<file path="src/rtl/common_ram_fifo_ctrl.sv">
// Stream FIFO controller for an external simple dual-port RAM with fixed read latency.
// Optional `level` output is enabled by defining COMMON_FIFO_CTRL_LEVEL_EN.
module common_ram_fifo_ctrl #(
    parameter int DATA_WIDTH  = 8,
    parameter int ADDR_WIDTH  = 9,
    parameter int RAM_LATENCY = 2    // 1 or 2 only
) (
    input  logic                  clk,
    input  logic                  rst,
    // Both stream ports use valid/ready: a word moves on a clock edge where valid
    // and ready are both high; valid must not depend on ready.
    input  logic                  s_valid,
    output logic                  s_ready,
    input  logic [DATA_WIDTH-1:0] s_data,
    output logic                  m_valid,
    input  logic                  m_ready,
    output logic [DATA_WIDTH-1:0] m_data,
`ifdef COMMON_FIFO_CTRL_LEVEL_EN
    output logic [ADDR_WIDTH+1:0] level,
`endif
    output logic                  ram_we,
    output logic [ADDR_WIDTH-1:0] ram_waddr,
    output logic [DATA_WIDTH-1:0] ram_wdata,
    output logic                  ram_re,
    output logic [ADDR_WIDTH-1:0] ram_raddr,
    input  logic [DATA_WIDTH-1:0] ram_rdata
);
    localparam int OB_DEPTH = RAM_LATENCY + 2;
    localparam int OCW      = $clog2(OB_DEPTH + 1);
    localparam int SW       = OCW + 1;
    localparam logic [ADDR_WIDTH:0] RAM_FULL = {1'b1, {ADDR_WIDTH{1'b0}}};

    logic [ADDR_WIDTH-1:0]  wptr, rptr;
    logic [ADDR_WIDTH:0]    ram_cnt, ram_cnt_next;
    logic [RAM_LATENCY-1:0] inflight, inflight_next;
    logic [OCW-1:0]         ob_cnt, ob_cnt_next;
    logic [DATA_WIDTH-1:0]  ob_mem  [OB_DEPTH];
    logic [DATA_WIDTH-1:0]  ob_next [OB_DEPTH];
    logic [SW-1:0]          infl_cnt, infl_next_cnt, pending;
    logic                   wr, push, pop;

    // Reset gates the write port so a held reset never writes the RAM.
    assign wr        = s_valid & s_ready & ~rst;
    assign ram_we    = wr;
    assign ram_waddr = wptr;
    assign ram_wdata = s_data;
    assign ram_raddr = rptr;
    assign push      = inflight[RAM_LATENCY-1];
    assign m_valid   = (ob_cnt != '0);
    assign pop       = m_valid & m_ready;
    assign m_data    = ob_mem[0];

    always_comb begin
        infl_cnt      = '0;
        infl_next_cnt = '0;
        inflight_next = '0;
        inflight_next[0] = ram_re;
        for (int i = 1; i < RAM_LATENCY; i++) inflight_next[i] = inflight[i-1];
        for (int i = 0; i < RAM_LATENCY; i++) begin
            infl_cnt      = infl_cnt + SW'(inflight[i]);
            infl_next_cnt = infl_next_cnt + SW'(inflight_next[i]);
        end
    end

    // Issue only from registered state: reserving a buffer slot per in-flight read
    // guarantees the capture buffer never overflows.
    assign pending = SW'(ob_cnt) + infl_cnt;
    assign ram_re  = (ram_cnt != '0) && (pending < SW'(OB_DEPTH));

    always_comb begin
        ram_cnt_next = ram_cnt;
        case ({wr, ram_re})
            2'b10:   ram_cnt_next = ram_cnt + (ADDR_WIDTH+1)'(1);
            2'b01:   ram_cnt_next = ram_cnt - (ADDR_WIDTH+1)'(1);
            default: ram_cnt_next = ram_cnt;
        endcase
        ob_cnt_next = ob_cnt;
        if (push && !pop)      ob_cnt_next = ob_cnt + OCW'(1);
        else if (pop && !push) ob_cnt_next = ob_cnt - OCW'(1);
    end

    // Capture buffer shifts toward entry 0 on pop, so the head is always a register
    // and vacated entries fill with zero.
    always_comb begin
        for (int i = 0; i < OB_DEPTH; i++) ob_next[i] = ob_mem[i];
        if (pop) begin
            for (int i = 0; i < OB_DEPTH - 1; i++) ob_next[i] = ob_mem[i+1];
            ob_next[OB_DEPTH-1] = '0;
        end
        for (int i = 0; i < OB_DEPTH; i++) begin
            if (push && (OCW'(i) == (ob_cnt - OCW'(pop)))) ob_next[i] = ram_rdata;
        end
    end

    always_ff @(posedge clk) begin
        if (rst) begin
            wptr     <= '0;
            rptr     <= '0;
            ram_cnt  <= '0;
            inflight <= '0;
            ob_cnt   <= '0;
            s_ready  <= 1'b1;
            for (int i = 0; i < OB_DEPTH; i++) ob_mem[i] <= '0;
        end else begin
            if (wr)     wptr <= wptr + ADDR_WIDTH'(1);
            if (ram_re) rptr <= rptr + ADDR_WIDTH'(1);
            ram_cnt  <= ram_cnt_next;
            inflight <= inflight_next;
            ob_cnt   <= ob_cnt_next;
            s_ready  <= (ram_cnt_next != RAM_FULL);
            for (int i = 0; i < OB_DEPTH; i++) ob_mem[i] <= ob_next[i];
        end
    end

`ifdef COMMON_FIFO_CTRL_LEVEL_EN
    always_ff @(posedge clk) begin
        if (rst) level <= '0;
        else     level <= (ADDR_WIDTH+2)'(ram_cnt_next) + (ADDR_WIDTH+2)'(infl_next_cnt)
                          + (ADDR_WIDTH+2)'(ob_cnt_next);
    end
`endif

endmodule

</file>
<file path="config.mk">
export PLATFORM = ihp-sg13g2
export DESIGN_NAME = common_ram_fifo_ctrl
export DESIGN_NICKNAME = d
export VERILOG_FILES = /design/src/rtl/common_ram_fifo_ctrl.sv
export SDC_FILE = /design/constraint.sdc
export NUM_CORES = 1
export LEC_CHECK = 0
export BUFFER_PORTS_ARGS = -buffer_cell sg13g2_buf_4
export CORE_ASPECT_RATIO = 0.5
export CORE_UTILIZATION = 28
export CTS_CLUSTER_DIAMETER = 120
export DETAILED_ROUTE_END_ITERATION = 8
export PLACE_DENSITY = 0.5
export SLEW_MARGIN = 5
export SYNTH_ARGS = -nofsm -noshare
export SYNTH_HDL_FRONTEND = slang
export SYNTH_SLANG_ARGS = --single-unit
</file>
<file path="constraint.sdc">
create_clock -name clk -period 4.14 [get_ports clk]
set_input_delay 0.207 -clock clk [delete_from_list [all_inputs] [get_ports clk]]
set_output_delay 0.207 -clock clk [all_outputs]
set_load 0.005 [all_outputs]
</file>
<file path="ihp-sg13g2_excerpts/config.mk">
# Some lines of ihp-sg13g2/config.mk
# A value set with ?= is a default, which the design's own settings replace.
export DONT_USE_CELLS += \
sg13g2_lgcp_1 \
sg13g2_sighold \
sg13g2_slgcp_1 \
sg13g2_dfrbp_2
export CORE_MARGIN ?= 17.5
export PLACE_DENSITY ?= 0.65
export MIN_ROUTING_LAYER    ?= Metal2
export MAX_ROUTING_LAYER    ?= Metal5
</file>
<file path="ihp-sg13g2_excerpts/tech.lef">
# Some lines of ihp-sg13g2/lef/sg13g2_tech.lef
LAYER Metal2
  TYPE ROUTING ;
  DIRECTION VERTICAL ;
  PITCH 0.48 ;
  WIDTH 0.20 ;
END Metal2
LAYER Metal3
  TYPE ROUTING ;
  DIRECTION HORIZONTAL ;
  PITCH 0.42 ;
  WIDTH 0.20 ;
END Metal3
LAYER Metal4
  TYPE ROUTING ;
  DIRECTION VERTICAL ;
  PITCH 0.48 ;
  WIDTH 0.20 ;
END Metal4
LAYER Metal5
  TYPE ROUTING ;
  DIRECTION HORIZONTAL ;
  PITCH 0.42 ;
  WIDTH 0.20 ;
END Metal5
# Some lines of ihp-sg13g2/lef/sg13g2_stdcell.lef
SITE CoreSite
  CLASS CORE ;
  SIZE 0.48 BY 3.78 ;
END CoreSite
</file>
<file path="ihp-sg13g2_excerpts/setRC.tcl">
# Some lines of ihp-sg13g2/setRC.tcl
# kohm/um and pF/um, for estimates until the routed wires are extracted.
set_layer_rc -layer Metal2 -resistance 2.53519E-03 -capacitance 1.69121E-04
set_layer_rc -layer Metal3 -resistance 1.54329E-03 -capacitance 1.82832E-04
set_layer_rc -layer Metal4 -resistance 6.31424E-04 -capacitance 1.66454E-04
set_layer_rc -layer Metal5 -resistance 6.84051E-04 -capacitance 8.57431E-05
set_wire_rc -signal -resistance 2.07259E-03 -capacitance 1.73072E-04
set_wire_rc -clock -resistance 2.48603E-03 -capacitance 1.44812E-04
</file>
<file path="ihp-sg13g2_excerpts/cells.lib">
/* An excerpt, not the whole library; the values are those that the flow read. It holds, for a
   selection of cell families, the type with the most instances after synthesis (run 1). It also
   covers part of the worst setup path after layout (run 1). Delay tables are given for some arcs of
   that path. Everything else is left out. */
/* ihp-sg13g2/lib/sg13g2_stdcell_typ_1p20V_25C.lib */
library (sg13g2_stdcell_typ_1p20V_25C) {
  delay_model : table_lookup;
  capacitive_load_unit (1,pf);
  leakage_power_unit : "1pW";
  time_unit : "1ns";
  voltage_unit : "1V";
  nom_temperature : 25;
  nom_voltage : 1.2;
  operating_conditions (sg13g2_stdcell_typ_1p20V_25C) {
    process : 1;
    temperature : 25;
    voltage : 1.2;
  }
  lu_table_template (TIMING_DELAY_7x7ds1) {
    variable_1 : input_net_transition;
    variable_2 : total_output_net_capacitance;
  }
  cell (sg13g2_and2_1) {
    area : 9.072;
    pin (X) {
      direction : "output";
      function : "(A*B)";
      max_capacitance : 0.3;
      timing () {
        related_pin : "A";
        timing_sense : positive_unate;
        timing_type : combinational;
        cell_rise (TIMING_DELAY_7x7ds1) {
          index_1 ("0.0186, 0.0966, 0.174, 0.3294, 0.6408, 1.263, 2.5074");
          index_2 ("0.001, 0.0234, 0.039, 0.0648, 0.108, 0.18, 0.3");
          values ( \
            "0.0662975, 0.135082, 0.178785, 0.250414, 0.370133, 0.569514, 0.901405", \
            "0.0984872, 0.168245, 0.211872, 0.283658, 0.403311, 0.603293, 0.934841", \
            "0.119611, 0.190195, 0.234048, 0.305842, 0.425474, 0.624939, 0.957404", \
            "0.149466, 0.222967, 0.266575, 0.337999, 0.457728, 0.657588, 0.989787", \
            "0.189275, 0.270038, 0.31354, 0.384691, 0.503639, 0.703789, 1.03538", \
            "0.24278, 0.336912, 0.380839, 0.4522, 0.570777, 0.769751, 1.10164", \
            "0.314294, 0.430414, 0.478318, 0.550556, 0.670703, 0.870141, 1.2022" \
          );
        }
      }
    }
    pin (A) {
      direction : "input";
      capacitance : 0.00254256;
      rise_capacitance : 0.00254437;
      fall_capacitance : 0.00254074;
    }
    pin (B) {
      direction : "input";
      capacitance : 0.00253612;
      rise_capacitance : 0.0025895;
      fall_capacitance : 0.00248274;
    }
  }
  cell (sg13g2_buf_1) {
    area : 7.2576;
    cell_leakage_power : 110.317;
    pin (X) {
      direction : "output";
      function : "A";
      max_capacitance : 0.3;
    }
    pin (A) {
      direction : "input";
      capacitance : 0.00226339;
      rise_capacitance : 0.00229273;
      fall_capacitance : 0.00223405;
    }
  }
  cell (sg13g2_buf_4) {
    area : 14.5152;
    pin (X) {
      direction : "output";
      function : "A";
      max_capacitance : 1.2;
      timing () {
        related_pin : "A";
        timing_sense : positive_unate;
        timing_type : combinational;
        cell_rise (TIMING_DELAY_7x7ds1) {
          index_1 ("0.0186, 0.0966, 0.174, 0.3294, 0.6408, 1.263, 2.5074");
          index_2 ("0.001, 0.0936, 0.156, 0.2592, 0.432, 0.72, 1.2");
          values ( \
            "0.0708627, 0.146472, 0.190494, 0.262318, 0.382614, 0.582578, 0.915767", \
            "0.112562, 0.189354, 0.233147, 0.305124, 0.425221, 0.625319, 0.958699", \
            "0.142069, 0.221334, 0.264958, 0.336668, 0.456993, 0.657009, 0.989728", \
            "0.186016, 0.270647, 0.313167, 0.384914, 0.504516, 0.704125, 1.03711", \
            "0.250398, 0.343617, 0.387176, 0.458528, 0.576566, 0.774763, 1.10751", \
            "0.343592, 0.452729, 0.497676, 0.567669, 0.685707, 0.882699, 1.21466", \
            "0.476174, 0.609273, 0.659483, 0.731131, 0.84833, 1.04444, 1.3752" \
          );
        }
      }
    }
    pin (A) {
      direction : "input";
      capacitance : 0.00370215;
      rise_capacitance : 0.0038592;
      fall_capacitance : 0.00354511;
    }
  }
  cell (sg13g2_dfrbpq_1) {
    area : 48.9888;
    cell_leakage_power : 510.516;
    pin (Q) {
      direction : "output";
      function : "IQ";
      max_capacitance : 0.3;
    }
    pin (CLK) {
      direction : "input";
      capacitance : 0.00276968;
      rise_capacitance : 0.00296935;
      fall_capacitance : 0.00253673;
    }
    pin (D) {
      direction : "input";
      capacitance : 0.00141962;
      rise_capacitance : 0.00140953;
      fall_capacitance : 0.00142972;
    }
    pin (RESET_B) {
      direction : "input";
      capacitance : 0.00508666;
      rise_capacitance : 0.00509659;
      fall_capacitance : 0.00507838;
    }
    ff (IQ,IQN) {
      clear : "RESET_B'";
      clocked_on : "CLK";
      next_state : "D";
    }
  }
  cell (sg13g2_mux2_1) {
    area : 18.144;
    cell_leakage_power : 246.339;
    pin (X) {
      direction : "output";
      function : "(!S*A0)+(S*A1)";
      max_capacitance : 0.3;
    }
    pin (A0) {
      direction : "input";
      capacitance : 0.00278055;
      rise_capacitance : 0.00282301;
      fall_capacitance : 0.00273808;
    }
    pin (A1) {
      direction : "input";
      capacitance : 0.00288461;
      rise_capacitance : 0.0029269;
      fall_capacitance : 0.00284232;
    }
    pin (S) {
      direction : "input";
      capacitance : 0.00505031;
      rise_capacitance : 0.00509659;
      fall_capacitance : 0.00500403;
    }
  }
  cell (sg13g2_nand2_1) {
    area : 7.2576;
    cell_leakage_power : 81.2456;
    pin (Y) {
      direction : "output";
      function : "!(A*B)";
      max_capacitance : 0.3;
    }
    pin (A) {
      direction : "input";
      capacitance : 0.00288593;
      rise_capacitance : 0.00292764;
      fall_capacitance : 0.00284422;
    }
    pin (B) {
      direction : "input";
      capacitance : 0.00297812;
      rise_capacitance : 0.00309603;
      fall_capacitance : 0.0028602;
    }
  }
  cell (sg13g2_nor2_1) {
    area : 7.2576;
    cell_leakage_power : 82.9235;
    pin (Y) {
      direction : "output";
      function : "!(A+B)";
      max_capacitance : 0.3;
    }
    pin (A) {
      direction : "input";
      capacitance : 0.00304068;
      rise_capacitance : 0.00301218;
      fall_capacitance : 0.00306918;
    }
    pin (B) {
      direction : "input";
      capacitance : 0.00291906;
      rise_capacitance : 0.00299277;
      fall_capacitance : 0.00284534;
    }
  }
}
</file>
# ---- Yosys cells after proc, flatten, opt, wreduce, memory -nomap -nowiden
# Memories as Yosys holds them, arrays and structs flattened.
# Cells that the tools add are included.
dict set report op_classes {
  reduce_logical 13
  addsub 9
  muxes 15
  bitwise_logic 8
  n_lt_le_gt_ge 1
  n_eq_ne 6
}
# cell n
set op_table {}
lappend op_table {{$mux 8} 8}
lappend op_table {{$mux 32} 1}
lappend op_table {{$pmux 10 s2} 1}
lappend op_table {{$add 9x1->9 const B} 2}
lappend op_table {{$add 10x1->10 const B} 1}
lappend op_table {{$ne 10x10->1 const B} 1}
lappend op_table {{$reduce_bool 10->1} 1}
lappend op_table {{$sub 10x1->10 const B} 1}
lappend op_table {{$logic_and 1x1->1} 7}
lappend op_table {{$eq 2x3->1 const A} 2}
lappend op_table {{$mux 3} 2}
lappend op_table {{$add 3x2->4} 1}
lappend op_table {{$lt 4x3->1 const B} 1}
lappend op_table {{$or 1x1->1} 4}
lappend op_table {{$add 3x1->3 const B} 1}
lappend op_table {{$and 1x1->1} 3}
lappend op_table {{$eq 1x3->1 const A} 1}
lappend op_table {{$logic_not 3->1} 1}
lappend op_table {{$mux 1} 3}
lappend op_table {{$reduce_bool 3->1} 1}
lappend op_table {{$sub 3x1->3} 1}
lappend op_table {{$sub 3x1->3 const B} 1}
lappend op_table {{$add 1x1->2} 1}
lappend op_table {{$eq 2x1->1 const B} 1}
lappend op_table {{4 further kinds} 5}
dict set report totals {
  register_bits 34
  ram_bits 32
  n_memories 1
  in_bits 20
}
# name depth word_bits read_ports rd_clocked_by_memory_dff write_ports line
set mem_list {}
lappend mem_list {ob_mem 4 8 4 0 4 37} ;# logic [DATA_WIDTH-1:0] ob_mem [OB_DEPTH];

# ---- Depth between registers and ports, before layout
# Gate-level depths: netlist (run 1).
dict set report depth {
  word_depth 7
  depth_mapped 8
  depth_no_buf 6
}

# ---- Worst setup path after synthesis (run 1)
# No wires, ideal clock.
dict set report synth_path {
  path_type {reg2reg}
  startpoint {register ob_cnt[0]}
  endpoint {register s_ready}
  slack_ns 2.793
  setup_ns 0.124
  path_buffers 2
  arrival_ns 1.223
  required_time_ns 4.016
  path_stages_with_launch 9
  cell_sequence {dfrbpq_1 > buf_16 > or2_1 > a221oi_1 > buf_2 > and3_1 > mux2_1 > a22oi_1 > or4_1}
}
dict set report synth_via {
  elab_chain_cells 6
}
# item line
set synth_rtl {}
lappend synth_rtl {{start: declaration} 36} ;# logic [OCW-1:0] ob_cnt, ob_cnt_next;
lappend synth_rtl {{start signal: assignment} 109} ;# ob_cnt <= ob_cnt_next;
lappend synth_rtl {{$add 3x2->4 *} 67} ;# assign pending = SW'(ob_cnt) + infl_cnt;
lappend synth_rtl {{$lt 4x3->1 *} 68} ;# assign ram_re = (ram_cnt != '0) && (pending < SW'(OB_DEPTH));
lappend synth_rtl {{$logic_and 1x1->1 *} 68}
lappend synth_rtl {{$eq 2x1->1 / $eq 2x2->1 (equally long branches)} 72} ;# case ({wr, ram_re})
lappend synth_rtl {{$pmux 10 s2 *} 72}
lappend synth_rtl {{$ne 10x10->1 *} 110} ;# s_ready <= (ram_cnt_next != RAM_FULL);
lappend synth_rtl {{end signal: assignment} 110}
lappend synth_rtl {{end: declaration} 13} ;# output logic s_ready,
# Mark *: on every way between the ends. The rest lies on a longest branch, timed or not.
# A chain may end at the register's enable or synchronous reset.

# ---- Worst setup path in the final report (run 1)
dict set report layout_path {
  startpoint {register ob_cnt[0]}
  endpoint {output ram_re}
}
dict set report layout_via {
  elab_chain_cells 3
}
# item line
set layout_rtl {}
lappend layout_rtl {{$add 3x2->4} 67}
lappend layout_rtl {{$lt 4x3->1} 68}
lappend layout_rtl {{$logic_and 1x1->1} 68}
lappend layout_rtl {{end: declaration} 24} ;# output logic ram_re,
# No other way between the ends.

# ---- Use of the excerpt's cells after synthesis (run 1)
# cell n total_area_um2
set synth_cell_usage {}
lappend synth_cell_usage {nor2_1 83 602.4}
lappend synth_cell_usage {dfrbpq_1 66 3233.3}
lappend synth_cell_usage {mux2_1 27 489.9}
lappend synth_cell_usage {buf_1 24 174.2}
lappend synth_cell_usage {nand2_1 22 159.7}
lappend synth_cell_usage {and2_1 9 81.6}
lappend synth_cell_usage {buf_4 1 14.5}
lappend synth_cell_usage {{other types (25)} 165 1830.6}
lappend synth_cell_usage {total 397 6586.1}

# ---- Cell delays on the worst setup path of the routed design (run 1)
# With extracted wires. A load is pins plus wire; the timer also models wire resistance, so a delay can differ from the table's value at that load.
dict set report layout_launch {
  path_type {reg2out}
  launch_clock_arrival_ns 0.2887
}
# cell pins edges wire_delay_in_ns input_slew_ns fanout load_cap_pF arc_delay_ns out_arrival_ns
set layout_arcs {}
lappend layout_arcs {dfrbpq_1 {CLK to Q} {rise to fall} 0.0000 0.0266 2 0.0067 0.1720 0.4608}
lappend layout_arcs {buf_1 {A to X} {fall to fall} 0.0001 0.0298 8 0.0385 0.1463 0.6071}
lappend layout_arcs {or2_1 {A to X} {fall to fall} 0.0006 0.1242 2 0.0087 0.1521 0.7599}
lappend layout_arcs {a221oi_1 {B1 to Y} {fall to rise} 0.0001 0.0443 6 0.0285 0.3510 1.1109}
lappend layout_arcs {and2_1 {A to X} {rise to rise} 0.0006 0.4070 4 0.0240 0.2362 1.3477}
lappend layout_arcs {buf_1 {A to X} {rise to rise} 0.0001 0.1090 7 0.0398 0.1982 1.5460}
lappend layout_arcs {buf_4 {A to X} {rise to rise} 0.0008 0.1676 1 0.0068 0.1445 1.6914}
dict set report layout_path_end {
  arrival_ns 1.6915
  required_time_ns 3.9330
  slack_ns 2.2415
}

==> results of run 1 <==
critical path, stage by stage, from the launching register on:
cell	delay (ns)
dfrbpq_1	0.17
buf_1	0.15
or2_1	0.15
a221oi_1	0.35
and2_1	0.24
buf_1	0.20
buf_4	0.14
cell usage after synthesis (7+ instances only):
| library cell | count |
|---|---|
| nor2_1 | 83 |
| dfrbpq_1 | 66 |
| nor3_1 | 32 |
| mux2_1 | 27 |
| buf_1 | 24 |
| nand2_1 | 22 |
| xor2_1 | 19 |
| xnor2_1 | 16 |
| nand3_1 | 15 |
| nor2b_1 | 14 |
| a21oi_1 | 12 |
| and2_1 | 9 |
| nand4_1 | 7 |
flip-flops by register name (all words and copies together) (netlist names):
register / cells
inflight: 2
ob_cnt: 3
ram_raddr: 9
ob_mem: 32
ram_cnt: 10
s_ready: 1
ram_waddr: 9
final cells by class:
type	instances	area (µm²)	share of cell area [%]
flip-flops and latches	66	3230	38.7
repair buffers	65	769	9.21
inverters	6	32.7	0.391
clock buffers	17	749	8.97
clock inverters	14	76.2	0.913
multi-input cells	292	3010	36.0
tie cells	66	479	5.74
worst paths after layout:
check | startpoint | endpoint | cells past startpoint
max | ob_cnt[0] | ram_re | 6
min | rst | ob_cnt[2] | 2
max reg2reg | ob_cnt[0] | s_ready | 8
min reg2reg | inflight[0] | inflight[1] | 1
per-layer routing:
| metal | track usage (%) | up-vias | part of all wire [%] |
|---|---|---|---|
| Metal4 | 0 | 0 | 0.64 |
| Metal1 | - | 1559 | - |
| Metal5 | 0 | - | 0 |
| Metal2 | 10.6 | 1217 | 56 |
| Metal3 | 7.23 | 19 | 43 |
per-stage QoR:
stage,power [mW],cells,utilization [%]
floorplan,1.52,462,-
global placement,1.66,495,32.8
detailed placement,1.66,495,32.8
CTS,2.51,526,36.4
global route,2.61,526,36.4
finish,2.48,526,36.4
kinds of logic (layout without fill, tap and decap cells):
kind of cell    count (synthesis)  in the layout  synth area share, %
compound gates                 23             23                 3.50
xor+xnor                       35             35                 7.71
simple gates                  206            206                 26.7
buf+inv                        38            102                 5.10
flops                          66             66                 49.1
other cells                     1             66                0.110
mux                            28             28                 7.74
report_power, final:
group	switching [mW]	total, mW	internal [mW]
Clock	0.242	0.831	0.587
Sequential	0.0609	1.07	1.01
Combinational	0.276	0.575	0.298
==> flow_metrics.tcl, run 1 <==
set metrics [dict create \
    fillers 1479 \
    core_um2 22900 \
    die_height_um 143 \
    maxSlewHeadroom_pct 70.0 \
    status "finished with violations" \
    mostFrequentLayoutCells "nor2_1 (83), dfrbpq_1 (66), tiehi (66), buf_4 (41), nor3_1 (32)" \
    grt.overflow.total 0 \
    vias 2795 \
    htreeDepth 4 \
    yosysSeqAreaShare_pct 49.1 \
    grt_max_degree 17 \
    synth_area_leaders "dfrbpq_1 (49%), nor2_1 (9.1%), mux2_1 (7.4%)" \
    stdcell_area_um2 8350 \
    cts_setup_buffers 0 \
    postRouteAntennaNets 0 \
    cts.reportedPaths.clkPinSlew_ns 0.03 \
    placed_area_um2 7520 \
    finalSetupTns_ns 0 \
    syn_area_um2 6590 \
    finalSetupViolCount 0 \
    timing.hold.ws_ns 0.0885 \
    pre_cts_ws_ns 2.32 \
    worstPathRequired_ns 3.93 \
    start_util_pct 28.7 \
    first_pass_iters 4 \
    power_density_nw_per_um2 297 \
    fmax_mhz 527 \
    cts_tree "done" \
    vias_per_cell 5.31 \
    worst_pin_slew_ns 0.752 \
    antenna_found_initial 0 \
    period_minus_slack_ns 1.90 \
    hold_viol 0 \
    final_common_cell "nor2_1" \
    skew_ns 0.00621 \
    fin_nets 534 \
    clk_path_buf_depth 2 \
    yosysTopAreaCell "dfrbpq_1" \
    dp_hpwl_mm 7.99 \
    rrSetupSlack_ns 2.32 \
    p_leak_nw 953 \
    grt_pass1_vias 2981 \
    violations "fanout limit" \
    ctsHoldBuffers 0 \
    area_delta_synth_final_pct 26.8 \
    critical_path_class "flip-flop to output port" \
    route.detailed.drc 0 \
    grt_pass1_wl_mm 18.0 \
    worst_slack_ns 2.24 \
    clkSinkCount 66 \
    track_usage_pct 4.37 \
    critPathCaptureType "output port" \
    num_tap_cells 0 \
    diodes 0 \
    ys.flop_type "dfrbpq_1" \
    synthDistinctLibCells 32 \
    post_drt_wl_per_cell_um 21.0 \
    synth_area_per_cell_um2 16.6 \
    crit_fanout 8 \
    place.gp.congestion 0.436 \
    period_share_pct 45.9 \
    drv_fanout 1 \
    ir_drop_mv 5.49 \
    yosysWarningCount 1 \
    rsz0062_at_grt "false" \
    wl_metal4_um 71 \
    drv_cap 0 \
    crit_arrival_ns 1.69 \
    ys_ff_latch 66 \
    route.metal3.wl_mm 4.76 \
    wl_metal2_mm 6.21 \
    synth_cells 397 \
    cts_resized 0 \
    fp.dieArea_um2 36100 \
    ctsRootBufferMaster "buf_8" \
    first_iter_violations 126 \
    hp-class "input pin to flip-flop" \
    numCtsBuffers 17 \
    port_buffers 41 \
    fp.dieW_um 252 \
    slew_violations 0 \
    clk_latency_ns 0.29 \
    boundaryPins 58 \
    drt-total-wl_mm 11.0 \
    row_count 28 \
    start_kind "flip-flop" \
    synth.top_cell.area_share_pct 49.1 \
    drive_above_1_share_pct 11.2 \
]
Power figures use the tool's default switching activity.
==> run 2: changes to the inputs <==
Clock period 4.14 ns to 1.95 ns, I/O delays scaled along.
==> run 2 against run 1 <==
  * Worst setup slack worse by 1.8 ns
  * Critical path type is now flip-flop to flip-flop
  * The flow still finishes with violations (fanout limit)
  * Sequential share of layout area decreased by 0.66 points
  * First-iteration DRC count grew 11%
  * Non-clock buffer count rose by 10
  * Global-route usage is essentially flat
  * Largest power group unchanged
  * Routed wire length grew 1.9%
  * Core utilization is 0.63 points higher
  * Sequential cell count did not move
  * Via count is 1.1% higher
  * Critical endpoint is now s_ready
  * Cell area grew 1.7%
  * Critical path depth is 1 higher
  * Register-to-register slack worse by 1.9 ns
==> flow_metrics.tcl, run 2 (synthesis gave the netlist of run 1 again) <==
set metrics [dict create \
    track_usage_pct 4.37 \
    start_kind "flip-flop" \
    die_height_um 143 \
    grt_max_degree 17 \
    drv_cap 0 \
    htreeDepth 4 \
    fp.dieW_um 252 \
    power_density_nw_per_um2 624 \
    fp.dieArea_um2 36100 \
    first_pass_iters 4 \
    p_leak_nw 951 \
    post_drt_wl_per_cell_um 21.0 \
    critPathSlowestCell "nor4_1" \
    grt.overflow.total 0 \
    path_cells "and2_1 > a221oi_1 > buf_1 > nor4_1 > mux2_1 > a22oi_1 > or4_1" \
    fin_nets 544 \
    cp_num_buf_inv 1 \
    slew_violations 0 \
    diodes 0 \
    regMostFlops "ob_mem" \
    start_util_pct 28.7 \
    post_layout_nonfiller_instances 536 \
    fillers 1457 \
    clkSinkCount 66 \
    crit_family "simple AND/OR/NAND/NOR gates" \
    port_buffers 41 \
    status "finished with violations" \
    cts_tree "done" \
    mostFrequentLayoutCells "nor2_1 (83), dfrbpq_1 (66), tiehi (66), buf_4 (41), nor3_1 (32)" \
    clk_latency_ns 0.29 \
    vias_per_cell 5.27 \
    period_share_pct 77.9 \
    ir_drop_mv 18.2 \
    seq_area_um2 3230 \
    postRouteAntennaNets 0 \
    dp_hpwl_mm 8.17 \
    period_minus_slack_ns 1.52 \
    antenna_found_initial 0 \
    violations "fanout limit" \
    critical_path_class "flip-flop to flip-flop" \
    crit_arrival_ns 1.69 \
    cpPeakStageDelay_ns 0.33 \
    grt_pass1_vias 2878 \
    holdPathStages 4 \
    cts.reportedPaths.clkPinSlew_ns 0.03 \
    cts_setup_buffers 0 \
    first_iter_violations 140 \
    wl_metal2_mm 6.53 \
    multiInputGateArea_um2 3010 \
    final_util_pct 37.1 \
    core_um2 22900 \
    critPathCaptureType "flip-flop" \
    finalSetupViolCount 0 \
    worst_pin_slew_ns 0.406 \
    place.gp.congestion 0.436 \
    skew_ns 0.00477 \
    cts_resized 0 \
    drv_fanout 1 \
    route.detailed.drc 0 \
    top_regs "ob_mem x32, ram_cnt x10" \
    finalSetupTns_ns 0 \
    clk_path_buf_depth 2 \
    drt-total-wl_mm 11.2 \
    grt_pass1_wl_mm 17.9 \
    area_delta_synth_final_pct 29.0 \
    rsz0062_at_grt "false" \
    worstPathRequired_ns 2.12 \
    vias 2826 \
    largest_register_ffs 32 \
    hold_viol 0 \
    row_count 28 \
    ctsRootBufferMaster "buf_8" \
    fmax_mhz 659 \
    boundaryPins 58 \
    path_depth 7 \
    ff2ff_path_depth 7 \
    num_tap_cells 0 \
    wl_metal4_um 63 \
    crit_fanout 6 \
    hp-class "input pin to flip-flop" \
    maxSlewHeadroom_pct 83.8 \
    route.metal3.wl_mm 4.64 \
    numCtsBuffers 17 \
    drive_above_1_share_pct 11.0 \
    final_common_cell "nor2_1" \
    place_inst 497 \
]
-- run 2: cell types whose count changed in the layout (fill, tap and decap cells not counted) --
cell	delta
buf_1	+2
dlygate4sd3_1	+8
-- run 2: worst paths after layout --
| kind | from | to | slack (ns) |
|---|---|---|---|
| setup / recovery | ob_cnt[1] | s_ready | 0.43 |
| hold reg to reg | inflight[0] | inflight[1] | 0.27 |
| hold / removal | m_ready | ob_cnt[2] | 0.11 |
| setup reg to reg | ob_cnt[1] | s_ready | 0.43 |
-- run 2: cell type report --
class	count	share of cell area (%)
Multi-Input combinational cell	292	35.4
Clock buffer	17	8.82
Clock inverter	14	0.897
Inverter	6	0.384
Tie cell	66	5.64
Sequential cell	66	38.1
Timing Repair Buffer	75	10.8
-- run 2: per-stage QoR --
step                cell area, µm²  hold WS, ns  setup slack [ns]  power (mW)
floorplan                     7060        0.203             0.603        3.22
global placement              7540        0.195             0.465        3.54
detailed placement            7540        0.195             0.429        3.54
CTS                           8500       0.0894             0.423        5.35
global route                  8500        0.110             0.288        5.58
finish                        8500        0.107             0.432        5.30
-- run 2: report_power, final --
part           internal, mW  switching (mW)
sequential             2.15           0.134
clock                  1.25           0.530
combinational         0.643           0.601
-- run 2: what timing repair did --
| item | CTS | global route |
|---|---|---|
| setup endpoints to repair | 0 | 0 |
| hold endpoints to repair | 29 | 0 |
| hold buffers | 8 | 0 |
-- run 2: per-layer routing --
layer | track usage [%] | vias to the layer above | part of all wire, %
Metal1 | - | 1580 | -
Metal2 | 11.3 | 1225 | 58
Metal3 | 6.75 | 21 | 41
Metal4 | 0 | 0 | 0.56
Metal5 | 0 | - | 0
-- run 2: worst reg2reg max path, stage by stage (launching register included) --
cell and delay, ns:
dfrbpq_1 0.23, and2_1 0.11, a221oi_1 0.12, buf_1 0.16
nor4_1 0.33, mux2_1 0.17, a22oi_1 0.06, or4_1 0.21
==> run 3: changes to the inputs <==
Clock period 1.95 ns to 1.56 ns, I/O delays scaled along.
==> run 3 against run 2 <==
  * The run still ends with fanout limit unresolved
  * Clock-buffer cell count is the same
  * Sequential power is 25% higher
  * Via count is 0.53% lower
  * Combinational power increased by 26%
  * Clock skew up 0.0021 ns
  * Final cell count rose by 1.9%
  * Global-route usage is 0.11 points lower
  * Fmax increased by 7.7%
  * Clock power increased by 23%
  * Largest cell class unchanged
  * First-iteration DRC count fell by 5.0%
  * Highest routed layer unchanged
  * Power up 25%
  * Register-to-register slack got worse by 0.28 ns
==> flow_metrics.tcl, run 3 (synthesis gave the netlist of run 1 again) <==
set metrics [dict create \
    status "finished with violations" \
    violations "fanout limit" \
    route.detailed.drc 0 \
    post_layout_nonfiller_instances 546 \
    cts.reportedPaths.clkPinSlew_ns 0.03 \
    crit_fanout 8 \
    timing.hold.ws_ns 0.0880 \
    placed_area_um2 7620 \
    fp.dieW_um 252 \
    rsz0062_at_grt "false" \
    skew_ns 0.00686 \
    start_kind "flip-flop" \
    critPathCaptureType "flip-flop" \
    regMostFlops "ob_mem" \
    startpoint "ob_cnt[1]" \
    core_um2 22900 \
    power_density_nw_per_um2 770 \
    period_minus_slack_ns 1.41 \
    finalPower_mw 6.61 \
    hp-start "m_ready" \
    htreeDepth 4 \
    clkSinkCount 66 \
    area_delta_synth_final_pct 30.4 \
    mostFrequentLayoutCells "nor2_1 (83), dfrbpq_1 (66), tiehi (66), buf_4 (41)" \
    start_util_pct 28.7 \
    grt.overflow.total 0 \
    num_tap_cells 0 \
    clk_latency_ns 0.30 \
    fin_nets 554 \
    row_count 28 \
    worst_pin_slew_ns 0.264 \
    worst_slack_ns 0.150 \
    place_inst 507 \
    fmax_mhz 709 \
    crit_arrival_ns 1.58 \
    antenna_found_initial 0 \
    fp.dieArea_um2 36100 \
    stdcell_area_um2 8590 \
    first_iter_violations 133 \
    vias_per_cell 5.15 \
    vias 2811 \
    track_usage_pct 4.27 \
    maxSlewHeadroom_pct 89.5 \
    grt_pass1_wl_mm 17.6 \
    top_regs "ob_mem x32, ram_cnt x10" \
    worstPathRequired_ns 1.73 \
    boundaryPins 58 \
    hold_viol 0 \
    drt-total-wl_mm 10.9 \
    final_util_pct 37.5 \
    drive_above_1_share_pct 11.7 \
    period_share_pct 90.4 \
    p_leak_nw 945 \
    first_pass_iters 4 \
    drv_cap 0 \
    dp_hpwl_mm 7.96 \
    ir_drop_mv 6.74 \
    critical_path_class "flip-flop to flip-flop" \
    finalSetupTns_ns 0 \
    finalSetupViolCount 0 \
    final_common_cell "nor2_1" \
    ctsRootBufferMaster "buf_8" \
    drv_fanout 1 \
    r2r_start "ob_cnt[1]" \
    place.gp.congestion 0.436 \
    postRouteAntennaNets 0 \
    seq_area_um2 3230 \
    die_height_um 143 \
    hp-class "input pin to flip-flop" \
    numCtsBuffers 17 \
    grt_max_degree 17 \
    fillers 1458 \
    grt_pass1_vias 2924 \
    port_buffers 41 \
    cts_tree "done" \
    pre_cts_ws_ns 0.102 \
    slew_violations 0 \
    diodes 0 \
    post_drt_wl_per_cell_um 20.0 \
    clk_path_buf_depth 2 \
    multiInputGateArea_um2 3020 \
    largest_register_ffs 32 \
    cts_setup_buffers 0 \
]
[run 3: where the power goes]
group / switching [mW] / total (mW) / internal, mW
clock network: 0.634 / 2.19 / 1.56
logic: 0.730 / 1.56 / 0.834
registers: 0.171 / 2.86 / 2.68
[run 3: routing by layer]
layer | track usage [%] | up-vias | wire length [µm]
Metal5 | 0 | - | 0
Metal4 | 0 | 0 | 100
Metal3 | 6.78 | 22 | 4530
Metal2 | 10.8 | 1188 | 6290
Metal1 | - | 1601 | -
[run 3: final timing paths]
path,end,slack [ns],cells after the start
setup reg to reg,s_ready,0.15,8
setup / recovery,s_ready,0.15,8
hold reg to reg,inflight[1],0.28,1
hold / removal,ob_cnt[2],0.09,4
[run 3: what timing repair did]
item,4_1_cts,5_1_grt
endpoints found under the hold margin,32,0
resized for setup,0,2
setup endpoints to repair,0,2
hold buffers,8,0
[run 3: critical path, stage by stage (launching register included)]
cell and delay [ns]:
dfrbpq_1 0.23, and2_1 0.10, a221oi_1 0.14, buf_2 0.15, buf_1 0.14, and3_1 0.16
mux2_1 0.11, a22oi_1 0.06, or4_1 0.21
[run 3: cell type report]
class                   instances  area share (%)
flip-flops and latches         66            37.7
multi-input cells             292            35.2
repair buffers                 85            11.6
clock buffers                  17            8.73
tie cells                      66            5.58
clock inverters                14           0.888
inverters                       6           0.380
